### src/rtl/multi_channel_press_predictor_pkg.sv
// Shared mode encoding, select-width helper and default sizing for the press predictor.
package press_pkg;

  typedef enum logic [1:0] {
    IDLE  = 2'd0,
    CLEAR = 2'd1,
    RUN   = 2'd2,
    HOLD  = 2'd3
  } mode_t;

  localparam int DEF_COUNT_WIDTH     = 8;
  localparam int DEF_IND_WIDTH       = 10;
  localparam int DEF_DEBOUNCE_CYCLES = 50000;

  function automatic int sel_w(input int n);
    return (n > 1) ? $clog2(n) : 1;
  endfunction

endpackage

### src/rtl/multi_channel_press_predictor_input_conditioner.sv
// Two-flop synchroniser, optional per-bit debounce, and rising-edge pulse.
// Rise appears two edges after raw goes high (plus debounce time when enabled); no backpressure.
module input_conditioner
  import press_pkg::*;
#(
  parameter int WIDTH           = 1,
  parameter bit DEBOUNCE        = 1'b0,
  parameter int DEBOUNCE_CYCLES = DEF_DEBOUNCE_CYCLES
) (
  input  logic             clk,
  input  logic             rst,
  input  logic [WIDTH-1:0] raw,
  output logic [WIDTH-1:0] rise
);

  logic [WIDTH-1:0] sync1, sync2, level, prev;

  always_ff @(posedge clk or posedge rst) begin
    if (rst) begin
      sync1 <= '0;
      sync2 <= '0;
      prev  <= '0;
    end else begin
      sync1 <= raw;
      sync2 <= sync1;
      prev  <= level;
    end
  end

  generate
    if (DEBOUNCE) begin : g_debounce
      localparam int CW = $clog2(DEBOUNCE_CYCLES + 1);
      logic [CW-1:0]    cnt [WIDTH];
      logic [WIDTH-1:0] stable;

      // Counts consecutive samples that disagree with the held level; any agreeing sample restarts it.
      always_ff @(posedge clk or posedge rst) begin
        if (rst) begin
          stable <= '0;
          for (int i = 0; i < WIDTH; i++) cnt[i] <= '0;
        end else begin
          for (int i = 0; i < WIDTH; i++) begin
            if (sync2[i] == stable[i]) begin
              cnt[i] <= '0;
            end else if (cnt[i] == CW'(DEBOUNCE_CYCLES - 1)) begin
              stable[i] <= sync2[i];
              cnt[i]    <= '0;
            end else begin
              cnt[i] <= cnt[i] + CW'(1);
            end
          end
        end
      end

      assign level = stable;
    end else begin : g_direct
      assign level = sync2;
    end
  endgenerate

  assign rise = level & ~prev;

endmodule

### src/rtl/multi_channel_press_predictor.sv
// Per-channel press counter with argmax prediction, hit/miss scoring and streak thermometer.
// Count and hit/miss land 3 edges after a press, predicted 1 edge later; PRESS_DECAY_EN halves all counts on overflow.
module multi_channel_press_predictor
  import press_pkg::*;
#(
  parameter int NUM_BUTTONS     = 3,
  parameter int COUNT_WIDTH     = DEF_COUNT_WIDTH,
  parameter int IND_WIDTH       = DEF_IND_WIDTH,
  parameter int DEBOUNCE_CYCLES = DEF_DEBOUNCE_CYCLES,
  localparam int SEL_W          = sel_w(NUM_BUTTONS)
) (
  input  logic                   clk,
  input  logic                   rst,
  input  logic                   activator,
  input  logic [NUM_BUTTONS-1:0] buttons,
  input  logic [SEL_W-1:0]       sel,
  output logic [COUNT_WIDTH-1:0] display,
  output logic [IND_WIDTH-1:0]   indicator,
  output logic [SEL_W-1:0]       predicted,
  output logic                   hit,
  output logic                   miss
);

  localparam logic [COUNT_WIDTH-1:0] CMAX = '1;
  localparam int STW = $clog2(IND_WIDTH + 1);

  mode_t                  state;
  logic [COUNT_WIDTH-1:0] counts [NUM_BUTTONS];
  logic [COUNT_WIDTH-1:0] nxt    [NUM_BUTTONS];
  logic [STW-1:0]         streak;
  logic                   mode_event;
  logic [NUM_BUTTONS-1:0] press;
  logic [SEL_W-1:0]       best_idx, first_idx;

  input_conditioner #(
    .WIDTH(1), .DEBOUNCE(1'b1), .DEBOUNCE_CYCLES(DEBOUNCE_CYCLES)
  ) u_activator (
    .clk(clk), .rst(rst), .raw(activator), .rise(mode_event)
  );

  input_conditioner #(
    .WIDTH(NUM_BUTTONS), .DEBOUNCE(1'b0), .DEBOUNCE_CYCLES(DEBOUNCE_CYCLES)
  ) u_buttons (
    .clk(clk), .rst(rst), .raw(buttons), .rise(press)
  );

  // Strict '>' keeps the lowest index on ties.
  always_comb begin
    logic [COUNT_WIDTH-1:0] best_cnt;
    best_idx = '0;
    best_cnt = counts[0];
    for (int i = 1; i < NUM_BUTTONS; i++) begin
      if (counts[i] > best_cnt) begin
        best_idx = SEL_W'(i);
        best_cnt = counts[i];
      end
    end
  end

  always_comb begin
    logic found;
    found     = 1'b0;
    first_idx = '0;
    for (int i = 0; i < NUM_BUTTONS; i++) begin
      if (press[i] && !found) begin
        first_idx = SEL_W'(i);
        found     = 1'b1;
      end
    end
  end

  always_comb begin
`ifdef PRESS_DECAY_EN
    logic any_full;
    any_full = 1'b0;
    for (int i = 0; i < NUM_BUTTONS; i++)
      if (press[i] && counts[i] == CMAX) any_full = 1'b1;
    for (int i = 0; i < NUM_BUTTONS; i++) begin
      nxt[i] = any_full ? (counts[i] >> 1) : counts[i];
      if (press[i]) nxt[i] = nxt[i] + COUNT_WIDTH'(1);
    end
`else
    for (int i = 0; i < NUM_BUTTONS; i++) begin
      nxt[i] = counts[i];
      if (press[i] && counts[i] != CMAX) nxt[i] = counts[i] + COUNT_WIDTH'(1);
    end
`endif
  end

  always_ff @(posedge clk or posedge rst) begin
    if (rst) begin
      state     <= IDLE;
      counts    <= '{default: '0};
      streak    <= '0;
      predicted <= '0;
      hit       <= 1'b0;
      miss      <= 1'b0;
    end else begin
      hit       <= 1'b0;
      miss      <= 1'b0;
      predicted <= best_idx;
      case (state)
        IDLE: if (mode_event) state <= CLEAR;
        CLEAR: begin
          counts    <= '{default: '0};
          streak    <= '0;
          predicted <= '0;
          state     <= RUN;
        end
        RUN: begin
          if (mode_event) state <= HOLD;
          if (|press) begin
            counts <= nxt;
            if (first_idx == predicted) begin
              hit <= 1'b1;
              if (streak != STW'(IND_WIDTH)) streak <= streak + STW'(1);
            end else begin
              miss   <= 1'b1;
              streak <= '0;
            end
          end
        end
        HOLD: if (mode_event) state <= RUN;
        default: state <= IDLE;
      endcase
    end
  end

  assign display = (int'(sel) < NUM_BUTTONS) ? counts[sel] : '0;

  always_comb begin
    indicator = '0;
    for (int i = 0; i < IND_WIDTH; i++) indicator[i] = (streak > STW'(i));
  end

endmodule

### config.mk
export PLATFORM = asap7
export DESIGN_NAME = multi_channel_press_predictor
export DESIGN_NICKNAME = d
export VERILOG_FILES = /design/src/rtl/multi_channel_press_predictor_pkg.sv /design/src/rtl/multi_channel_press_predictor_input_conditioner.sv /design/src/rtl/multi_channel_press_predictor.sv
export SDC_FILE = /design/constraint.sdc
export NUM_CORES = 1
export LEC_CHECK = 0
export CAP_MARGIN = 10
export CORE_MARGIN = 0.75
export CORE_UTILIZATION = 35
export CORNER = BC
export DETAILED_ROUTE_END_ITERATION = 10
export DONT_BUFFER_PORTS = 1
export SYNTH_ARGS = -nofsm -noshare
export SYNTH_HDL_FRONTEND = slang
export SYNTH_SLANG_ARGS = --single-unit
### constraint.sdc
# times in ps, capacitances in fF
create_clock -name clk -period 450 [get_ports clk]
set_input_delay 90 -clock clk [delete_from_list [all_inputs] [get_ports clk]]
set_output_delay 90 -clock clk [all_outputs]
set_load 0.5 [all_outputs]
==> results.md, run 1 <==
- Mean Syn Cell Area: 0.132 sq um
- Post-Synthesis Cells: 476
- Root buf cell: BUFx4
- DIE WIDTH: 14.9 microns
- Reg2Reg Setup Slack: 104 ps
- Number of core rows: 49
- Fmax: 2890 MHz
- Register area share after synthesis: 38.1%
- Sequence of cells on the critical path: INVx1 -> AO21x1 -> AO32x1 -> AO21x1 -> NAND2x1 -> OA211x2 -> AND5x1 -> AO32x1 -> OA21x2
- XOR/XNOR share of the synthesized area: 4.65%
- Post-synthesis adder-cell area fraction: 0.418%
- Setup TNS: 0 ps
- First-pass GRT wire length: 1.93 mm
- Crit path max fanout: 12
- Worst-Margin Slew: 209 ps
- Post-DP HPWL: 880 microns
- Max Cap Viol: 0
- Power Total: 0.318 mW
- Count of cell types in the netlist: 40
- Power Density: 4720 nW/um^2
- P_leak: 35.0 nW
- Clock buffers created by TritonCTS: 9
- Rel. slew slack: 34.7%
- Largest net degree at the start of global routing: 64
- VDD IR max: 1.63 mV
- Postcts setup bufs: 0
- Global placement routability congestion: 0.568
- H-Tree Depth: 3
- Largest family of logic cells by synthesized area: simple AND/OR/NAND/NOR gates
- DRT Pass-1 Iters: 4
- Crit-path slowest cell: DFFASRHQNx1
- Share of cells above drive strength 1: 23.3%
- Hold EP: u_buttons.sync1[2]$_DFF_PP0_
- Core area: 176 sq um
- DR iter-0 viols: 91
- Final WL: 1.19 mm
- DR vias: 4,257
- Compound-Gate Fraction of Synth Area: 22.6%
- Hold Path Depth: 0
- Final period utilization: 77.0%
- Max Slew Vio Count: 0
- Antenna Diode Count: 0
- Die Y: 14.9 microns
- Drc violations: 0
- Storage cell area: 23.9 sq um
- Fill cell count: 843
- Clock sink total: 63
- Total track usage: 6.71%
- Worst Path Arrival: 380 ps
- Starting Density: 35.6%
- Unrepaired setup endpoints after global routing: no
- Worst r2r path cells: 9
- CP Class: reg2reg
- Hold buffer count at CTS: 0
- Final nets: 522
- Area grow syn2layout: 7.53%
- Worst skew pair latency: 48 ps
- Die ar.: 222 sq um
- Status: finished, final reports clean
- CP endpoint kind: flip-flop
- Vias per cell: 6.90
- Tmin final: 346 ps
- Average wire per standard cell: 1.94 microns
- Gr ovfl total: 0
- Final setup fails: 0
- Routed Antenna Nets: 0
- Final hold vios: 0
- CTS resizes: 0
- Netlist Area Pre-Place: 62.7 sq um
- Req. time, crit path: 484 ps
- Synth Register Bits: 63
- Simple-Gate Fraction of Synth Area: 26.0%
- Synth warnings: 1
- Reg2reg end: predicted[0]$_DFF_PP0_
- CTS tree: built
- Clock-pin slew on the worst setup and hold paths: 18 ps
- Skew final: 3.09 ps
- HP Class: in2reg
- HP Start: buttons[2]
- Commonest non-fill, non-tap cells in the layout: 63 x DFFASRHQNx1, 63 x TIEHIx1, 56 x INVx1, 39 x AO21x1, 32 x NAND2x1
- FF-to-FF Start: counts[14]$_DFFE_PP0P_
- Multi-input logic area: 33.7 sq um
- Worst hold slack: 28.0 ps
- Max Buffers Root-to-Sink: 2
- Critical path's largest stage delay: 67 ps
- Number of global-route vias before repair: 3,896
- Port buffer count: 0
- IO Pins: 30
- Startpoint Class: flip-flop
-- worst max-delay path by stage --
stage | from | endpoint | slack (ps) | cells after the start
2_1_floorplan | u_activator.g_debounce.cnt[0]$_DFF_PP0_ | u_activator.g_debounce.cnt[14]$_DFF_PP0_ | 149 | 9
3_3_place_gp | counts[22]$_DFFE_PP0P_ | predicted[0]$_DFF_PP0_ | 119 | 9
3_5_place_dp | counts[14]$_DFFE_PP0P_ | predicted[0]$_DFF_PP0_ | 113 | 9
4_1_cts | counts[14]$_DFFE_PP0P_ | predicted[0]$_DFF_PP0_ | 108 | 9
5_1_grt | counts[14]$_DFFE_PP0P_ | predicted[0]$_DFF_PP0_ | 98 | 9
6_report | counts[14]$_DFFE_PP0P_ | predicted[0]$_DFF_PP0_ | 104 | 9
-- synthesized netlist by cell type, drive strengths merged --
cell type,instances,area (sq um)
OA21,21,2.14
OR4,15,1.55
XOR2,12,1.92
AO21,39,3.41
AND4,4,0.408
OR5,2,0.233
AO22,4,0.525
OR3,25,2.33
DFFASRHQN,63,23.9
TIEHI,1,0.0437
AND5,2,0.233
AOI22,2,0.292
AND3,27,2.38
BUF,35,2.65
NOR2,20,1.75
OAI21,15,1.75
XNOR2,6,0.991
AOI211,9,1.57
AO221,1,0.146
AO31,1,0.233
MAJ,2,0.262
NAND2,32,2.80
AO32,7,0.816
NAND3,1,0.160
AO211,1,0.233
NOR3,2,0.321
AND2,32,2.86
OA211,5,0.583
AO33,3,0.437
OR2,15,1.31
AOI21,6,0.700
INV,57,2.49
OAI22,9,1.31
-- layout make-up --
class / count / area share [%]
multi-input combinational: 320 / 49.9
sequential: 63 / 35.4
tap: 98 / 4.24
tie: 63 / 4.08
inverter: 57 / 3.72
clock buffer: 11 / 1.97
clock inverter: 5 / 0.692
-- worst max-delay path: cells and delay by family (launching register included) --
| kind | cells | cell delay [ps] |
|---|---|---|
| buffers and inverters | 1 | 24 |
| AND/OR/NAND/NOR | 2 | 51 |
| AO/OA/AOI/OAI | 6 | 184 |
| flip-flops | 1 | 67 |
-- per-layer routing --
metal	part of all wire [%]	global-route usage (%)	wire, microns
M2	40	15.3	472
M3	50	13.5	602
M5	2.1	1.79	25
M6	0	0	0
M7	0	0	0
M4	7.9	2.11	94
-- registers in the layout, summed over array words and instances, names as in the netlist --
name,cells
u_buttons.sync1,3
state,2
miss,1
hit,1
u_buttons.level,3
predicted,2
u_activator.sync2,1
counts,24
u_activator.prev,1
streak,4
u_activator.g_debounce.cnt,16
u_buttons.prev,3
u_activator.g_debounce.stable,1
u_activator.sync1,1
-- cells by family (layout without fill, tap and decap cells) --
group                      after synthesis  after routing
and+or+nand+nor                        177            177
AOI/OAI and AO/OA                      123            123
buffers and inverters                   92             73
DFF                                     63             63
xor gates and xnor gates                18             18
adders and majority gates                2              2
other                                    1             63
-- where the power goes --
part           internal (mW)  switching [mW]
clock                 0.0801          0.0880
combinational        0.00642          0.0155
sequential             0.126         0.00198
-- metrics by stage --
stage               cells  instance area (sq um)  setup slack [ps]  utilization (%)
finish                617                   67.5               104             38.2
global route          617                   67.5              97.7             38.2
detailed placement    601                   65.7               113             37.2
floorplan             538                   65.4               149                -
CTS                   617                   67.5               108             38.2
global placement      601                   65.7               119             37.2
(Power assumes the default switching activity.)
==> inputs of run 2 (changes only) <==
==> constraint.sdc (replaced) <==
# times in ps, capacitances in fF
create_clock -name clk -period 320 [get_ports clk]
set_input_delay 64 -clock clk [delete_from_list [all_inputs] [get_ports clk]]
set_output_delay 64 -clock clk [all_outputs]
set_load 0.5 [all_outputs]
==> run 2 against run 1 <==
Die area stayed put. Critical endpoint unchanged. Power is 35% higher. Largest cell class unchanged. Combinational power is 50% higher. Fmax is 14% higher. Highest routed layer unchanged. Critical path depth stayed put. Non-clock buffer count is 23 higher. Sequential share of layout area is 0.91 points lower.
==> results.md, run 2 (synthesis gave the netlist of run 1 again) <==
- Vias per cell: 6.90 (about the same)
- HP Start: buttons[0]
- Final WL: 1.24 mm (+3.9%)
- CTS resizes: 0 (unchanged)
- Util after Layout: 39.2% (+1.0 points)
- Die ar.: 222 sq um (unchanged)
- Skew final: 3.37 ps (+0.275 ps)
- Average wire per standard cell: 1.94 microns (+0.12%)
- CP Class: reg2reg
- Die Y: 14.9 microns (unchanged)
- Post-DP HPWL: 921 microns (+4.6%)
- Power Total: 0.430 mW (+35%)
- P_leak: 37.9 nW (+8.1%)
- Clock buffers created by TritonCTS: 9 (unchanged)
- Worst r2r path cells: 9 (unchanged)
- Drc violations: 0 (unchanged)
- Dpl cells: 620 (+3.2%)
- Routed Antenna Nets: 0 (unchanged)
- Hold buffer count at CTS: 0 (unchanged)
- Most flop-heavy register: counts
- Area grow syn2layout: 10.4%
- DR vias: 4,418 (+3.8%)
- Max FFs per register: 24 (unchanged)
- Total track usage: 7.00% (+0.29 points)
- Max Cap Viol: 0 (unchanged)
- Starting Density: 35.6% (unchanged)
- Global placement routability congestion: 0.575 (+1.2%)
- Largest net degree at the start of global routing: 64 (unchanged)
- Power Density: 6210 nW/um^2 (+32%)
- Max Slew Vio Count: 0 (unchanged)
- Port buffer count: 0 (unchanged)
- Crit path max fanout: 11 (-1)
- Top flop regs: counts (24), u_activator.g_debounce.cnt (16), streak (4)
- Final instance area: 69.2 sq um (+2.6%)
- Antenna Diode Count: 0 (unchanged)
- Req. time, crit path: 355 ps (-129 ps)
- DR iter-0 viols: 141 (+55%)
- Worst Path Arrival: 338 ps (-42 ps)
- Status: finished, final reports clean
- IO Pins: 30 (unchanged)
- Reg2reg end: predicted[0]$_DFF_PP0_
- Number of core rows: 49 (unchanged)
- Number of global-route vias before repair: 4,097 (+5.2%)
- CP endpoint kind: flip-flop
- Postcts setup bufs: 0 (unchanged)
- Root buf cell: BUFx4
- Fmax: 3290 MHz (+14%)
- Clock sink total: 63 (unchanged)
- Final period utilization: 94.9% (+18 points)
- Core area: 176 sq um (unchanged)
- Rel. slew slack: 32.5% (-2.2 points)
- Setup TNS: 0 ps (unchanged)
- DIE WIDTH: 14.9 microns (unchanged)
- FF-to-FF Start: counts[23]$_DFFE_PP0P_
- Worst-Margin Slew: 216 ps (+6.92 ps)
- Clock-pin slew on the worst setup and hold paths: 17 ps (about the same)
- H-Tree Depth: 3 (unchanged)
- Tmin final: 304 ps (-42.7 ps)
- Hold Path Depth: 1 (+1)
- HP Class: in2reg
- Commonest non-fill, non-tap cells in the layout: 63 x DFFASRHQNx1, 63 x TIEHIx1, 56 x INVx1, 39 x AO21x1, 32 x NAND2x1
- VDD IR max: 2.10 mV (+29%)
- Gr ovfl total: 0 (unchanged)
- CTS tree: built
- DRT Pass-1 Iters: 4 (unchanged)
- First-pass GRT wire length: 2.00 mm (+3.7%)
- Hold EP: u_buttons.sync1[0]$_DFF_PP0_
- Final hold vios: 0 (unchanged)
- Startpoint Class: flip-flop
- Final nets: 545 (+4.4%)
- Max Buffers Root-to-Sink: 2 (unchanged)
- Worst skew pair latency: 48 ps (about the same)
- Cell Area, Placed: 67.3 sq um (+2.5%)
- Share of cells above drive strength 1: 26.6% (+3.3 points)
- Unrepaired setup endpoints after global routing: no
- Final Non-Filler Cells: 640 (+3.7%)
- Final setup fails: 0 (unchanged)
- Reg2Reg Setup Slack: 16 ps (-87 ps)
[run 2: cell types whose count changed in the layout (fill, tap and decap cells not counted)]
cell / previous run / this run
BUFx3: 0 / 19
BUFx2: 0 / 4
INVx3: 0 / 2
BUFx12: 1 / 0
INVx4: 3 / 2
[run 2: worst max-delay path by stage]
stage                                                     endpoint                                    start  cells after the start  slack [ps]
after floorplan           u_activator.g_debounce.cnt[14]$_DFF_PP0_  u_activator.g_debounce.cnt[0]$_DFF_PP0_                      9          19
after global placement                      predicted[0]$_DFF_PP0_                   counts[22]$_DFFE_PP0P_                     10          21
after detailed placement  u_activator.g_debounce.cnt[14]$_DFF_PP0_  u_activator.g_debounce.cnt[1]$_DFF_PP0_                      9          21
after CTS                 u_activator.g_debounce.cnt[14]$_DFF_PP0_  u_activator.g_debounce.cnt[1]$_DFF_PP0_                      9          18
after global routing      u_activator.g_debounce.cnt[14]$_DFF_PP0_  u_activator.g_debounce.cnt[1]$_DFF_PP0_                      9           9
final                                       predicted[0]$_DFF_PP0_                   counts[23]$_DFFE_PP0P_                      9          16
[run 2: through the flow]
step	setup slack [ps]	hold slack, ps
after floorplan	19.4	30.8
after global placement	21.3	31.0
after detailed placement	21.4	31.1
after CTS	17.5	0.489
after global routing	9.38	9.13
final	16.3	13.1
[run 2: area by class of cell]
class,count,area (sq um)
Tie cell,63,2.76
Multi-Input combinational cell,320,33.7
Fill cell,896,107
Clock inverter,6,0.525
Clock buffer,10,1.09
Sequential cell,63,23.9
Tap cell,98,2.86
Inverter,57,2.51
Timing Repair Buffer,23,1.95
[run 2: worst max-delay path, stage by stage, from the launching register on]
cell         delay (ps)
DFFASRHQNx1          65
XNOR2x1              26
AND2x2               18
AO32x1               27
AO21x1               36
NAND2x1              23
OA211x2              25
AND5x1               28
AO32x1               23
OA21x2               18
[run 2: where the power goes]
part	switching (mW)	leakage (nW)	total (mW)	internal, mW
Sequential	0.00244	6.49	0.180	0.178
Combinational	0.0225	30.2	0.0328	0.0103
Clock	0.124	1.23	0.217	0.0930
[run 2: routing by layer]
metal	vias to the layer above	global-route usage, %	wire length, microns
M5	0	2.29	36
M1	1681	-	-
M3	219	13.8	619
M2	2483	16.2	500
M4	35	1.91	83
M7	-	0	0
M6	0	0	0
